### src/rtl/dict_wr_sched.sv
// Dictionary write scheduler: pairs miss words from a two-lane stream into row writes.
// Optional HOLD timeout (single-word write of a lone word) enabled by DICT_WR_SCHED_TIMEOUT_EN.
module dict_wr_sched #(
  parameter int unsigned DATA_WIDTH = 32,
  parameter int unsigned SIZE       = 8,
  parameter int unsigned TIMEOUT    = 4
) (
  input  logic                      i_clk,
  input  logic                      i_reset,
  input  logic                      i_valid,
  input  logic [DATA_WIDTH-1:0]     i_data_a,
  input  logic                      i_ins_a,
  input  logic [DATA_WIDTH-1:0]     i_data_b,
  input  logic                      i_ins_b,
  output logic                      o_ready,
  input  logic                      i_dict_hold,
  input  logic                      i_flush,
  output logic                      o_flush_done,
  output logic                      o_wr,
  output logic                      o_wr2,
  output logic [DATA_WIDTH-1:0]     o_w_data,
  output logic [DATA_WIDTH-1:0]     o_w_data2,
  output logic [$clog2(SIZE):0]     o_fill,
  output logic                      o_dict_full
);

  localparam int unsigned FILL_W  = $clog2(SIZE) + 1;
  localparam int unsigned TIMER_W = 8;

  // Elaboration-time parameter range checks
  if (TIMEOUT < 1 || TIMEOUT > 255) begin : g_bad_timeout
    $error("dict_wr_sched: TIMEOUT must be in 1..255");
  end
  if (SIZE < 2 || (SIZE & (SIZE - 1)) != 0) begin : g_bad_size
    $error("dict_wr_sched: SIZE must be a power of two >= 2");
  end

  typedef enum logic [1:0] {
    ST_IDLE  = 2'd0,
    ST_HOLD  = 2'd1,
    ST_FLUSH = 2'd2
  } state_t;

  state_t                  state_q, state_d;
  logic [DATA_WIDTH-1:0]   h_q, h_d;
  logic [DATA_WIDTH-1:0]   w_data_d, w_data2_d;
  logic                    wr_d, wr2_d, flush_done_d, dict_full_d;
  logic [FILL_W-1:0]       fill_d;
  logic                    accept;
  logic [1:0]              n_cand;
  logic [DATA_WIDTH-1:0]   cand0;
`ifdef DICT_WR_SCHED_TIMEOUT_EN
  logic [TIMER_W-1:0]      timer_q, timer_d;
`endif

  assign o_ready = ~i_reset & ~i_dict_hold & ~i_flush & (state_q != ST_FLUSH);
  assign accept  = i_valid & o_ready;
  assign n_cand  = 2'(i_ins_a) + 2'(i_ins_b);
  // Oldest candidate of the beat: lane A if it is a miss, otherwise lane B
  assign cand0   = i_ins_a ? i_data_a : i_data_b;

  // Next-state and registered-output decode
  always_comb begin
    state_d      = state_q;
    h_d          = h_q;
    wr_d         = 1'b0;
    wr2_d        = 1'b0;
    w_data_d     = o_w_data;
    w_data2_d    = o_w_data2;
    flush_done_d = 1'b0;
`ifdef DICT_WR_SCHED_TIMEOUT_EN
    timer_d      = timer_q;
`endif

    if (!i_dict_hold) begin
      case (state_q)
        ST_IDLE: begin
          if (i_flush) begin
            flush_done_d = 1'b1;
          end else if (accept && n_cand == 2'd2) begin
            wr_d      = 1'b1;
            wr2_d     = 1'b1;
            w_data_d  = i_data_a;
            w_data2_d = i_data_b;
          end else if (accept && n_cand == 2'd1) begin
            h_d     = cand0;
            state_d = ST_HOLD;
`ifdef DICT_WR_SCHED_TIMEOUT_EN
            timer_d = '0;
`endif
          end
        end

        ST_HOLD: begin
          if (i_flush) begin
            wr_d     = 1'b1;
            w_data_d = h_q;
            state_d  = ST_FLUSH;
`ifdef DICT_WR_SCHED_TIMEOUT_EN
            timer_d  = '0;
`endif
          end else if (accept && n_cand == 2'd2) begin
            wr_d      = 1'b1;
            wr2_d     = 1'b1;
            w_data_d  = h_q;
            w_data2_d = i_data_a;
            h_d       = i_data_b;
`ifdef DICT_WR_SCHED_TIMEOUT_EN
            timer_d   = '0;
`endif
          end else if (accept && n_cand == 2'd1) begin
            wr_d      = 1'b1;
            wr2_d     = 1'b1;
            w_data_d  = h_q;
            w_data2_d = cand0;
            state_d   = ST_IDLE;
`ifdef DICT_WR_SCHED_TIMEOUT_EN
            timer_d   = '0;
`endif
          end else begin
`ifdef DICT_WR_SCHED_TIMEOUT_EN
            // This idle cycle brings the count up to TIMEOUT: flush H alone
            if (timer_q == TIMER_W'(TIMEOUT - 1)) begin
              wr_d     = 1'b1;
              w_data_d = h_q;
              state_d  = ST_IDLE;
              timer_d  = '0;
            end else begin
              timer_d  = timer_q + TIMER_W'(1);
            end
`endif
          end
        end

        ST_FLUSH: begin
          flush_done_d = 1'b1;
          state_d      = ST_IDLE;
        end

        default: state_d = ST_IDLE;
      endcase
    end

    fill_d      = (wr_d && (o_fill != FILL_W'(SIZE))) ? o_fill + FILL_W'(1) : o_fill;
    dict_full_d = (fill_d == FILL_W'(SIZE));
  end

  // State and output registers
  always_ff @(posedge i_clk) begin
    if (i_reset) begin
      state_q      <= ST_IDLE;
      h_q          <= '0;
      o_wr         <= 1'b0;
      o_wr2        <= 1'b0;
      o_w_data     <= '0;
      o_w_data2    <= '0;
      o_flush_done <= 1'b0;
      o_fill       <= '0;
      o_dict_full  <= 1'b0;
`ifdef DICT_WR_SCHED_TIMEOUT_EN
      timer_q      <= '0;
`endif
    end else begin
      state_q      <= state_d;
      h_q          <= h_d;
      o_wr         <= wr_d;
      o_wr2        <= wr2_d;
      o_w_data     <= w_data_d;
      o_w_data2    <= w_data2_d;
      o_flush_done <= flush_done_d;
      o_fill       <= fill_d;
      o_dict_full  <= dict_full_d;
`ifdef DICT_WR_SCHED_TIMEOUT_EN
      timer_q      <= timer_d;
`endif
    end
  end

endmodule

### config.mk
export PLATFORM = ihp-sg13g2
export DESIGN_NAME = dict_wr_sched
export DESIGN_NICKNAME = d
export VERILOG_FILES = /design/src/rtl/dict_wr_sched.sv
export SDC_FILE = /design/constraint.sdc
export NUM_CORES = 1
export LEC_CHECK = 0
export BUFFER_PORTS_ARGS = -buffer_cell sg13g2_buf_1
export CORE_MARGIN = 25
export CORE_UTILIZATION = 51
export CTS_BUF_LIST = sg13g2_buf_8
export CTS_CLUSTER_DIAMETER = 80
export DETAILED_ROUTE_END_ITERATION = 8
export GPL_TIMING_DRIVEN = 0
export PLACE_DENSITY = 0.79
export SLEW_MARGIN = 20
export SYNTH_ARGS = -nofsm -noshare
export SYNTH_HDL_FRONTEND = slang
export SYNTH_SLANG_ARGS = --single-unit
### constraint.sdc
create_clock -name i_clk -period 0.9 [get_ports i_clk]
set_input_delay 0.09 -clock i_clk [delete_from_list [all_inputs] [get_ports i_clk]]
set_output_delay 0.09 -clock i_clk [all_outputs]
set_load 0.01 [all_outputs]
==> results of run 1 <==
[what timing repair did]
action,CTS,global route
resized for setup,323,142
pin swaps,74,63
setup buffers,39,15
setup endpoints to repair,106,106
[sequential cells by signal, indices dropped and copies added (netlist names)]
signal,count
o_dict_full,1
h_q,32
o_w_data,32
o_wr,1
o_w_data2,32
o_fill,4
o_wr2,1
o_flush_done,1
state_q,2
[worst min-delay path: cells and delay by family]
kind	cells	cell delay, ns
buf+inv	1	0.08
simple gates	1	0.03
compound gates	1	0.04
mux	1	0.13
[report_power, final]
group / switching [mW] / internal (mW)
registers: 0.0371 / 6.47
logic: 0.793 / 0.638
clock network: 1.40 / 1.43
[cell families (layout without fill, tap and decap cells)]
| logic type | after synthesis | in the layout | synth area share, % |
|---|---|---|---|
| and+or+nand+nor | 288 | 288 | 24.2 |
| xor gates and xnor gates | 2 | 2 | 0.263 |
| other | 1 | 106 | 0.0656 |
| DFF | 106 | 106 | 47.0 |
| AOI/OAI and AO/OA | 110 | 110 | 9.09 |
| buffers and inverters | 109 | 396 | 8.29 |
| muxes | 68 | 68 | 11.2 |
[final cells by class]
cell class | count | area [um^2] | share of cell area, %
Buffer | 73 | 1660 | 9.08
Clock buffer | 17 | 401 | 2.20
Clock inverter | 15 | 81.6 | 0.447
Inverter | 33 | 192 | 1.05
Multi-Input combinational cell | 468 | 6290 | 34.5
Sequential cell | 106 | 5200 | 28.5
Tie cell | 106 | 769 | 4.22
Timing Repair Buffer | 258 | 3660 | 20.0
[layer usage]
metal / up-vias / track usage (%) / part of all wire (%)
Metal1: 3172 / - / -
Metal2: 3779 / 33.0 / 45
Metal3: 824 / 19.0 / 41
Metal4: 28 / 1.59 / 14
Metal5: - / 0.108 / 0.33
[worst min path at each step]
stage                              end  cells after the start
after CTS                   state_q[1]                      3
after global routing      o_w_data[20]                      4
final                     o_w_data[20]                      4
after detailed placement        h_q[2]                      2
after global placement          h_q[7]                      2
after floorplan             state_q[1]                      2
[per-stage QoR]
step / power [mW] / util, % / instance area (um^2)
final: 10.8 / 86.8 / 18200
after global routing: 11.0 / 86.8 / 18200
after CTS: 10.4 / 80.6 / 16900
after detailed placement: 7.44 / 66.0 / 13900
after global placement: 7.37 / 63.7 / 13400
after floorplan: 7.11 / - / 12400
[layout by cell type (no fill, tap or decap)]
| cell type | n |
|---|---|
| nand3_1 | 4 |
| nor2_2 | 53 |
| a21o_1 | 2 |
| and2_1 | 1 |
| tiehi | 106 |
| dfrbpq_1 | 104 |
| and2_2 | 1 |
| xnor2_1 | 1 |
| nand2b_2 | 1 |
| nor3_1 | 61 |
| o21ai_1 | 4 |
| mux2_1 | 68 |
| nand2_1 | 4 |
| or2_1 | 2 |
| nand3b_1 | 2 |
| inv_8 | 1 |
| buf_8 | 66 |
| nor2_1 | 16 |
| a21oi_1 | 51 |
| nand4_1 | 1 |
| nand2_2 | 1 |
| and3_1 | 33 |
| buf_4 | 17 |
| xor2_1 | 1 |
| buf_16 | 51 |
| nor3_2 | 70 |
| dfrbpq_2 | 2 |
| buf_1 | 189 |
| nor2b_1 | 5 |
| a21oi_2 | 53 |
| inv_1 | 47 |
| buf_2 | 25 |
| nor4_2 | 33 |
==> results.md, run 1 <==
- Outcome: complete, but fails checks
- Failing checks: max-fanout violations, negative setup slack
- Max FO, Critical Path: 8
- GRT overflow: 0
- Worst r2r src: state_q[1]
- Reg2reg end: h_q[2]
- Hold Buf Count CTS: 0
- Crit-path cells: nor3_2 > buf_1 > and2_2 > buf_2 > buf_4 > a21oi_1 > nor3_1
- Relative slew slack: 88.0%
- Setup ws final: -0.381 ns
- Final worst path period share: 142%
- Clock sinks: 106
- CP max stage delay: 0.20 ns
- Drt total wl: 45.8 mm
- Synth area leaders: dfrbpq_1 (47%), mux2_1 (11%), nor3_1 (11%), a21oi_1 (8.5%), nor2_1 (4.5%)
- Metal4 Routed Length: 6.34 mm
- IO Port Bufs: 141
- Via count: 7803
- Die Span Y: 197 um
- Standard-cell row count: 38
- Initial antenna violation count: 0
- R2R Setup Slk: -0.38 ns
- H-Tree Depth: 4
- Data arrival, critical path: 1.37 ns
- Antenna diode count: 0
- Final ANT Viol Nets: 0
- Crit-path leading delay family: simple AND/OR/NAND/NOR gates
- Dpl cells: 996
- Least-Margin Pin Slew: 0.300 ns
- Metal2 Wirelength: 20.6 mm
- Hold Startpoint: i_data_a[20]
- I/O Pins: 144
- Avg Inst Size Synth: 16.2 um^2
- Fillers: 566
- Drt first pass iters: 5
- Final Hold Fails: 0
- Worst hold slack: 0.153 ns
- Largest net degree at the start of global routing: 17
- Main synth FF type: dfrbpq_1
- Register area share after synthesis: 47.0%
- RSZ-0062 raised after global routing: true
- Fraction of layout cells with a size suffix above 1: 34.8%
- Final Max Slew Viols: 0
- Clock slew at reported path FFs: 0.04 ns
- First-pass GRT wire length: 56.2 mm
- DIE WIDTH: 197 um
- Worst hold path class: input port to flop
- Critical path endpoint category: flop
- Placeable Area: 21000 um^2
- Sum of negative setup slack: -28.89 ns
- Worst setup startpoint: state_q[1]
- Mapped Area: 11100 um^2
- CP endpoint: h_q[2]
- Cell count after synthesis: 684
- Most common cell in the synthesized netlist: nor3_1
- Initial DRC Count: 1063
- Worst EP required: 0.99 ns
- Total die area: 38900 um^2
- Ys Warns: 1
- Max Cap Viol: 0
- Root Buffer: buf_8
- Clk_skew: 0.0113 ns
- Setup violators final: 106
- Post-DR vias/cell: 7.25
- #FFs+latches synth: 106
- Unique masters post-synth: 27
- Synthesis-to-layout area growth: 65.0%
- Minimum clock period: 1.28 ns
- Max-fanout violation count: 1
- Kind of critical path: flop to flop
- Vias in the first global route: 7073
- Post-synth top area share: 47.0%
- Place WS: -0.755 ns
- P_leak: 388 nW
- Critical Path Start Type: flop
- # Taps: 0
- CTS Buf Count: 17
- CTS max path bufs: 2
- Pwr Density: 590 nW/um^2
- Biggest area consumer among synthesized cells: dfrbpq_1
- Slowest cell on crit path: dfrbpq_2
- Post-synth top cells: nor3_1 (130), dfrbpq_1 (106), a21oi_1 (104)
- CP Depth: 7
- Wire length per cell: 42.6 um
- HPWL Detailed: 24.6 mm
- Gp weighted congestion: 0.547
- Fmax: 781 MHz
- Metal3 WL post-DR: 18.7 mm
- Worst-Skew Late Latency: 0.25 ns
- Final net count: 1134
- Non-Filler Instances: 1076
- Final routed DRC violation total: 0
- IR drop worst, VDD: 0.00915 V
- R2R depth: 7
- Initial Utilization: 52.6%
- Total track usage: 13.0%
- CTS tree: done
- Buf/Inv on CP: 3
Power figures use the tool's default switching activity.
==> inputs of run 2 (changes only) <==
==> constraint.sdc (replaced) <==
create_clock -name i_clk -period 1.1 [get_ports i_clk]
set_input_delay 0.11 -clock i_clk [delete_from_list [all_inputs] [get_ports i_clk]]
set_output_delay 0.11 -clock i_clk [all_outputs]
set_load 0.01 [all_outputs]
==> run 2 against run 1 <==
The run still ends with max-fanout violations, negative setup slack unresolved. Worst hold slack better by 0.023 ns. Sequential cell count stayed put. Wire length is 0.67% lower. Clock-buffer cell count stayed put. Combinational power is 22% lower. Utilization is 1.5 points lower. Sequential power is 18% lower. First-iteration DRC count is 22% lower. Critical endpoint is now h_q[10]. Highest routed layer unchanged.
==> results.md, run 2 (synthesized netlist as in run 1, its figures left out) <==
- Wire length per cell: 43.0 um (+1.0%)
- Total die area: 38900 um^2 (unchanged)
- Initial Utilization: 52.6% (unchanged)
- Place WS: -0.573 ns (+0.182 ns)
- R2R Setup Slk: -0.23 ns (+0.15 ns)
- Worst r2r src: state_q[0]
- Internal power: 6.92 mW (-19%)
- Pwr Density: 483 nW/um^2 (-18%)
- Drt total wl: 45.5 mm (-0.67%)
- Placement-stage cell area: 13300 um^2 (-3.9%)
- Metal4 Use GR: 1.85% (+0.26 points)
- Fraction of layout cells with a size suffix above 1: 34.8% (about the same)
- Max Cap Viol: 0 (unchanged)
- Final worst path period share: 121% (-22 points)
- First-pass GRT wire length: 54.8 mm (-2.5%)
- Grt Metal3 use: 18.1% (-0.92 points)
- Setup violators final: 104 (-1.9%)
- Antenna diode count: 0 (unchanged)
- Hold Path Depth: 4 (unchanged)
- Net Sw Power: 1.75 mW (-22%)
- Failing checks: max-fanout violations, negative setup slack
- Seq pwr share: 61.4% (+1.0 points)
- H-Tree Depth: 4 (unchanged)
- DIE WIDTH: 197 um (unchanged)
- GRT busiest layer: Metal2
- Via count: 7706 (-1.2%)
- Worst min-delay path endpoint: o_w_data[11]
- Clock slew at reported path FFs: 0.04 ns (about the same)
- CTS max path bufs: 2 (unchanged)
- Synthesis-to-layout area growth: 62.2%
- I/O Pins: 144 (unchanged)
- HPWL Detailed: 24.3 mm (-1.1%)
- Overall Power: 8.67 mW (-19%)
- Data arrival, critical path: 1.41 ns (+0.04 ns)
- R2R depth: 9 (+2)
- Total track usage: 12.6% (-0.42 points)
- Clock sinks: 106 (unchanged)
- Clk_skew: 0.00671 ns (-0.00463 ns)
- Vias in the first global route: 6945 (-1.8%)
- Final Hold Fails: 0 (unchanged)
- Final routed DRC violation total: 0 (unchanged)
- CTS tree: done
- Post-DR vias/cell: 7.28 (+0.44%)
- Leading cell type in the layout, fill and taps excluded: buf_1
- Sw Share: 20.2% (-0.53 points)
- Outcome: complete, but fails checks
- Max FO, Critical Path: 8 (unchanged)
- P_leak: 409 nW (+5.3%)
- Standard-cell row count: 38 (unchanged)
- Fillers: 536 (-5.3%)
- Clock share of power: 25.6% (-0.7 points)
- Worst setup startpoint: state_q[0]
- IR drop worst, VDD: 0.0156 V (+71%)
- Hold Startpoint: i_data_a[11]
- Max-fanout violation count: 1 (unchanged)
- Placeable Area: 21000 um^2 (unchanged)
- Final net count: 1125 (-0.79%)
- Relative slew slack: 87.5% (-0.53 points)
- Reg2reg end: h_q[10]
- Logic pwr share: 13.0% (-0.3 points)
- Largest registers: h_q x32, o_w_data2 x32, o_w_data x32
- Initial antenna violation count: 0 (unchanged)
- Drt first pass iters: 5 (unchanged)
- Worst-Skew Late Latency: 0.24 ns (about the same)
- Least-Margin Pin Slew: 0.314 ns (+0.0134 ns)
- RSZ-0062 raised after global routing: true
- Minimum clock period: 1.33 ns (+0.0457 ns)
- Fmax: 754 MHz (-3.4%)
- GRT overflow: 0 (unchanged)
- Largest net degree at the start of global routing: 17 (unchanged)
- Die Span Y: 197 um (unchanged)
- Metal2 Use GR: 32.1% (-0.87 points)
- Critical path endpoint category: flop
- IO Port Bufs: 141 (unchanged)
- Worst hold path class: input port to flop
- Kind of critical path: flop to flop
- Final Max Slew Viols: 0 (unchanged)
- Gp weighted congestion: 0.543 (-0.77%)
- # Taps: 0 (unchanged)
- Critical Path Start Type: flop
- CTS Buf Count: 17 (unchanged)
- Initial DRC Count: 831 (-22%)
- Most frequent cells in the layout: buf_1 (192), tiehi (106), dfrbpq_1 (104), mux2_1 (67)
- Worst EP required: 1.18 ns (+0.19 ns)
- Setup ws final: -0.227 ns (+0.154 ns)
- Root Buffer: buf_8
- Final ANT Viol Nets: 0 (unchanged)
- Finished Cell Area: 17900 um^2 (-1.7%)
## run 2: cell types whose count changed in the layout (fill, tap and decap cells not counted), moves of 2 or more
cell / previous run / this run
a21oi_1: 51 / 45
buf_16: 51 / 47
buf_4: 17 / 11
nor2_1: 16 / 12
nor3_2: 70 / 66
nor2_2: 53 / 57
buf_2: 25 / 23
a21oi_2: 53 / 59
inv_1: 47 / 38
buf_1: 189 / 192
nor3_1: 61 / 65
## run 2: worst max-delay path by stage
| stage | depth (start not counted) | to |
|---|---|---|
| finish | 9 | h_q[10] |
| global route | 9 | h_q[10] |
| CTS | 9 | o_w_data2[29] |
| detailed placement | 11 | o_w_data2[21] |
| global placement | 6 | h_q[20] |
| floorplan | 7 | o_fill[2] |
## run 2: metrics by stage
stage	TNS (ns)	instances	util, %	hold slack (ns)
2_1_floorplan	0	789	-	0.224
3_3_place_gp	-5.05	930	61.1	0.281
3_5_place_dp	-38.24	996	63.4	0.284
4_1_cts	-0.399	1044	76.6	0.116
5_1_grt	-16.30	1058	85.3	0.167
6_report	-12.52	1058	85.3	0.176
## run 2: power groups by stage
stage	sequential [mW]	combinational [mW]	clock, mW
5_1_grt	5.32	1.17	2.34
4_1_cts	5.32	0.852	2.14
2_1_floorplan	5.37	0.383	0
6_report	5.32	1.12	2.22
3_3_place_gp	5.37	0.600	0
3_5_place_dp	5.37	0.653	0
## run 2: timing repair
action	4_1_cts	5_1_grt
resized for setup	292	211
setup buffers	29	20
setup endpoints to repair	103	105
pin swaps	43	64
hold buffers	0	0
## run 2: routing by layer
layer / vias to the layer above / share of wire, % / wire, um
Metal2: 3692 / 43 / 19600
Metal5: - / 0.43 / 196
Metal3: 847 / 40 / 18200
Metal4: 37 / 16 / 7490
Metal1: 3130 / - / -
## run 2: area by class of cell
cell class | instances | area (um^2) | share of cell area, %
Multi-Input combinational cell | 468 | 6300 | 35.1
Sequential cell | 106 | 5200 | 29.0
Timing Repair Buffer | 252 | 3510 | 19.5
Buffer | 70 | 1540 | 8.61
Tie cell | 106 | 769 | 4.29
Clock buffer | 17 | 401 | 2.23
Inverter | 33 | 192 | 1.07
Clock inverter | 6 | 32.7 | 0.182
## run 2: critical path: stages (launching register included)
cell,delay (ns)
dfrbpq_2,0.21
buf_8,0.09
buf_16,0.07
nand3_1,0.08
o21ai_1,0.09
buf_4,0.17
buf_8,0.09
buf_8,0.09
a21oi_1,0.11
nor3_1,0.17
==> inputs of run 3 (changes only) <==
--- a/config.mk
+++ b/config.mk
@@ -7,12 +7,11 @@
 export LEC_CHECK = 0
 export BUFFER_PORTS_ARGS = -buffer_cell sg13g2_buf_1
 export CORE_MARGIN = 25
-export CORE_UTILIZATION = 51
-export CTS_BUF_LIST = sg13g2_buf_8
+export CORE_UTILIZATION = 50
 export CTS_CLUSTER_DIAMETER = 80
 export DETAILED_ROUTE_END_ITERATION = 8
 export GPL_TIMING_DRIVEN = 0
-export PLACE_DENSITY = 0.79
+export PLACE_DENSITY = 0.78
 export SLEW_MARGIN = 20
 export SYNTH_ARGS = -nofsm -noshare
 export SYNTH_HDL_FRONTEND = slang
==> run 3 against run 2 <==
The run still ends with max-fanout violations, negative setup slack unresolved. Critical path depth decreased by 1. Clock skew increased by 0.0059 ns. Sequential power about the same. Cell count increased by 0.95%. Setup slack improved by 0.026 ns. Worst hold slack got worse by 0.069 ns. Sequential share of layout area increased by 0.16 points. Highest routed layer unchanged. Sequential cell count unchanged. Wire length decreased by 1.5%. Die area increased by 1.5%. Cell area decreased by 0.54%.
==> results.md, run 3 (synthesized netlist as in run 1, its figures left out) <==
- Kind of critical path: flop to flop
- CTS tree: done
- Worst hold path class: input port to flop
- Worst setup startpoint: state_q[0]
- Critical path endpoint category: flop
- H-Tree Depth: 4 (unchanged)
- Gp weighted congestion: 0.558 (+2.9%)
- Post-DR vias/cell: 7.22 (-0.91%)
- Drt total wl: 44.8 mm (-1.5%)
- Sw Share: 19.6% (-0.60 points)
- Leading cell type in the layout, fill and taps excluded: buf_1
- Setup violators final: 104 (unchanged)
- R2R Setup Slk: -0.20 ns (+0.03 ns)
- Final net count: 1135 (+0.89%)
- I/O Pins: 144 (unchanged)
- Hold Startpoint: i_data_b[0]
- Relative slew slack: 87.4% (-0.12 points)
- Via count: 7708 (+0.026%)
- GRT overflow: 0 (unchanged)
- Fmax: 769 MHz (+2.0%)
- Internal power: 8.03 mW (+16%)
- Worst min-delay path endpoint: o_w_data2[0]
- DIE WIDTH: 199 um (+0.74%)
- Final Hold Fails: 0 (unchanged)
- Largest net degree at the start of global routing: 17 (unchanged)
- Clock slew at reported path FFs: 0.03 ns (about the same)
- P_leak: 423 nW (+3.4%)
- Final routed DRC violation total: 0 (unchanged)
- CTS max path bufs: 2 (unchanged)
- RSZ-0062 raised after global routing: true
- Clk_skew: 0.0127 ns (+0.00594 ns)
- Worst r2r src: state_q[0]
- CP Depth: 8 (-1)
- Hold Path Depth: 4 (unchanged)
- Slowest cell on crit path: dfrbpq_2
- Failing checks: max-fanout violations, negative setup slack
- Synthesis-to-layout area growth: 61.4%
- Max-fanout violation count: 1 (unchanged)
- Vias in the first global route: 7020 (+1.1%)
- Clock sinks: 106 (unchanged)
- Initial Utilization: 52.1% (-0.51 points)
- Final ANT Viol Nets: 0 (unchanged)
- Root Buffer: buf_8
- Reg2reg end: o_w_data[14]
- Crit-path leading delay family: buffers and inverters
- Data arrival, critical path: 1.48 ns (+0.07 ns)
- Buf/Inv on CP: 4 (-1)
- Clock share of power: 34.6% (+9.0 points)
- Standard-cell row count: 38 (unchanged)
- Final worst path period share: 118% (-2.4 points)
- Max Cap Viol: 0 (unchanged)
- Crit-path most repeated cell: buf_2
- Wire length per cell: 42.0 um (-2.4%)
- CP max stage delay: 0.22 ns (about the same)
- Pwr Density: 560 nW/um^2 (+16%)
- Final Max Slew Viols: 0 (unchanged)
- IR drop worst, VDD: 0.0103 V (-34%)
- Worst EP required: 1.28 ns (+0.10 ns)
- Initial DRC Count: 927 (+12%)
- Critical Path Start Type: flop
- R2R depth: 8 (-1)
- First-pass GRT wire length: 55.4 mm (+1.0%)
- Drt first pass iters: 5 (unchanged)
- Net Sw Power: 1.95 mW (+12%)
- Final core utilization: 84.0% (-1.3 points)
- Worst-Skew Late Latency: 0.31 ns (+0.07 ns)
- Die Span Y: 199 um (+0.74%)
- Antenna diode count: 0 (unchanged)
- Outcome: complete, but fails checks
- Total track usage: 12.8% (+0.21 points)
- Total die area: 39500 um^2 (+1.5%)
- Seq pwr share: 53.4% (-8.0 points)
- # Taps: 0 (unchanged)
- HPWL Detailed: 24.9 mm (+2.4%)
- Setup ws final: -0.200 ns (+0.0264 ns)
- Fillers: 570 (+6.3%)
- Fraction of layout cells with a size suffix above 1: 32.9% (-1.9 points)
- CTS Buf Count: 17 (unchanged)
- Logic pwr share: 12.0% (-1.0 points)
- Largest registers: h_q x32, o_w_data2 x32, o_w_data x32
- Least-Margin Pin Slew: 0.317 ns (+0.00297 ns)
- Crit-path cells: a21o_1 > nand4_1 > buf_4 > buf_2 > buf_2 > buf_8 > a21oi_1 > nor3_2
- IO Port Bufs: 141 (unchanged)
- Initial antenna violation count: 0 (unchanged)
- Minimum clock period: 1.30 ns (-0.0264 ns)
- Max FO, Critical Path: 8 (unchanged)
- Placeable Area: 21200 um^2 (+0.98%)
- Most frequent cells in the layout: buf_1 (208), tiehi (106), dfrbpq_1 (104), a21oi_2 (70), mux2_1 (67)
- Sum of negative setup slack: -12.05 ns (+0.467 ns)
==> run 3: cell count changes in the layout (fill, tap and decap cells not counted), moves of 2 or more <==
cell,change
nor2_2,-18
buf_16,+2
nor4_2,-2
nor2_1,+18
a21oi_2,+11
nor4_1,+2
buf_2,+4
buf_8,-13
a21oi_1,-11
buf_1,+16
==> run 3: worst max path at each step <==
stage | to | slack [ns]
after CTS | o_w_data2[25] | -0.04
final | o_w_data[14] | -0.20
after floorplan | o_fill[2] | 0.07
after detailed placement | o_w_data2[25] | -0.59
after global placement | h_q[9] | -0.11
after global routing | o_w_data[9] | -0.23
==> run 3: repair_timing <==
action | CTS | global route
hold buffers | 0 | 0
setup endpoints to repair | 104 | 101
resized for setup | 337 | 129
setup buffers | 28 | 30
pin swaps | 49 | 62
==> run 3: power groups by stage <==
stage | registers (mW) | clock network (mW) | logic [mW]
after global placement | 5.37 | 0 | 0.600
after CTS | 5.32 | 3.37 | 0.875
after global routing | 5.33 | 3.61 | 1.25
after detailed placement | 5.37 | 0 | 0.654
final | 5.33 | 3.46 | 1.20
after floorplan | 5.37 | 0 | 0.383
==> run 3: layout make-up <==
type                       instances  area [um^2]  area share (%)
multi-input combinational        468         6260            35.1
clock inverter                     6         32.7           0.183
sequential                       106         5200            29.1
inverter                          33          185            1.04
tie                              106          769            4.31
buffer                            69         1360            7.59
timing repair buffer             263         3300            18.5
clock buffer                      17          749            4.20
==> run 3: worst register-to-register path, stage by stage, from the launching register on <==
cell and delay [ns]:
dfrbpq_2 0.22, a21o_1 0.11, nand4_1 0.18, buf_4 0.15
buf_2 0.12, buf_2 0.12, buf_8 0.10, a21oi_1 0.11
nor3_2 0.06
==> run 3: metrics by stage <==
| step | power (mW) | std cells | setup WS (ns) | instance area, um^2 | hold WS, ns |
|---|---|---|---|---|---|
| finish | 9.99 | 1068 | -0.200 | 17800 | 0.107 |
| global route | 10.2 | 1068 | -0.228 | 17800 | 0.0857 |
| CTS | 9.57 | 1042 | -0.0409 | 16700 | 0.0617 |
| detailed placement | 6.02 | 996 | -0.591 | 13300 | 0.285 |
| global placement | 5.97 | 930 | -0.109 | 12800 | 0.280 |
| floorplan | 5.76 | 789 | 0.0712 | 11800 | 0.224 |
==> run 3: metal layers <==
metal / vias up / global-route usage, % / wire, um / part of all wire [%]
Metal5: - / 0 / 193 / 0.43
Metal4: 36 / 2.38 / 7300 / 16
Metal3: 801 / 18.7 / 17800 / 40
Metal2: 3703 / 31.8 / 19500 / 44
Metal1: 3168 / - / - / -
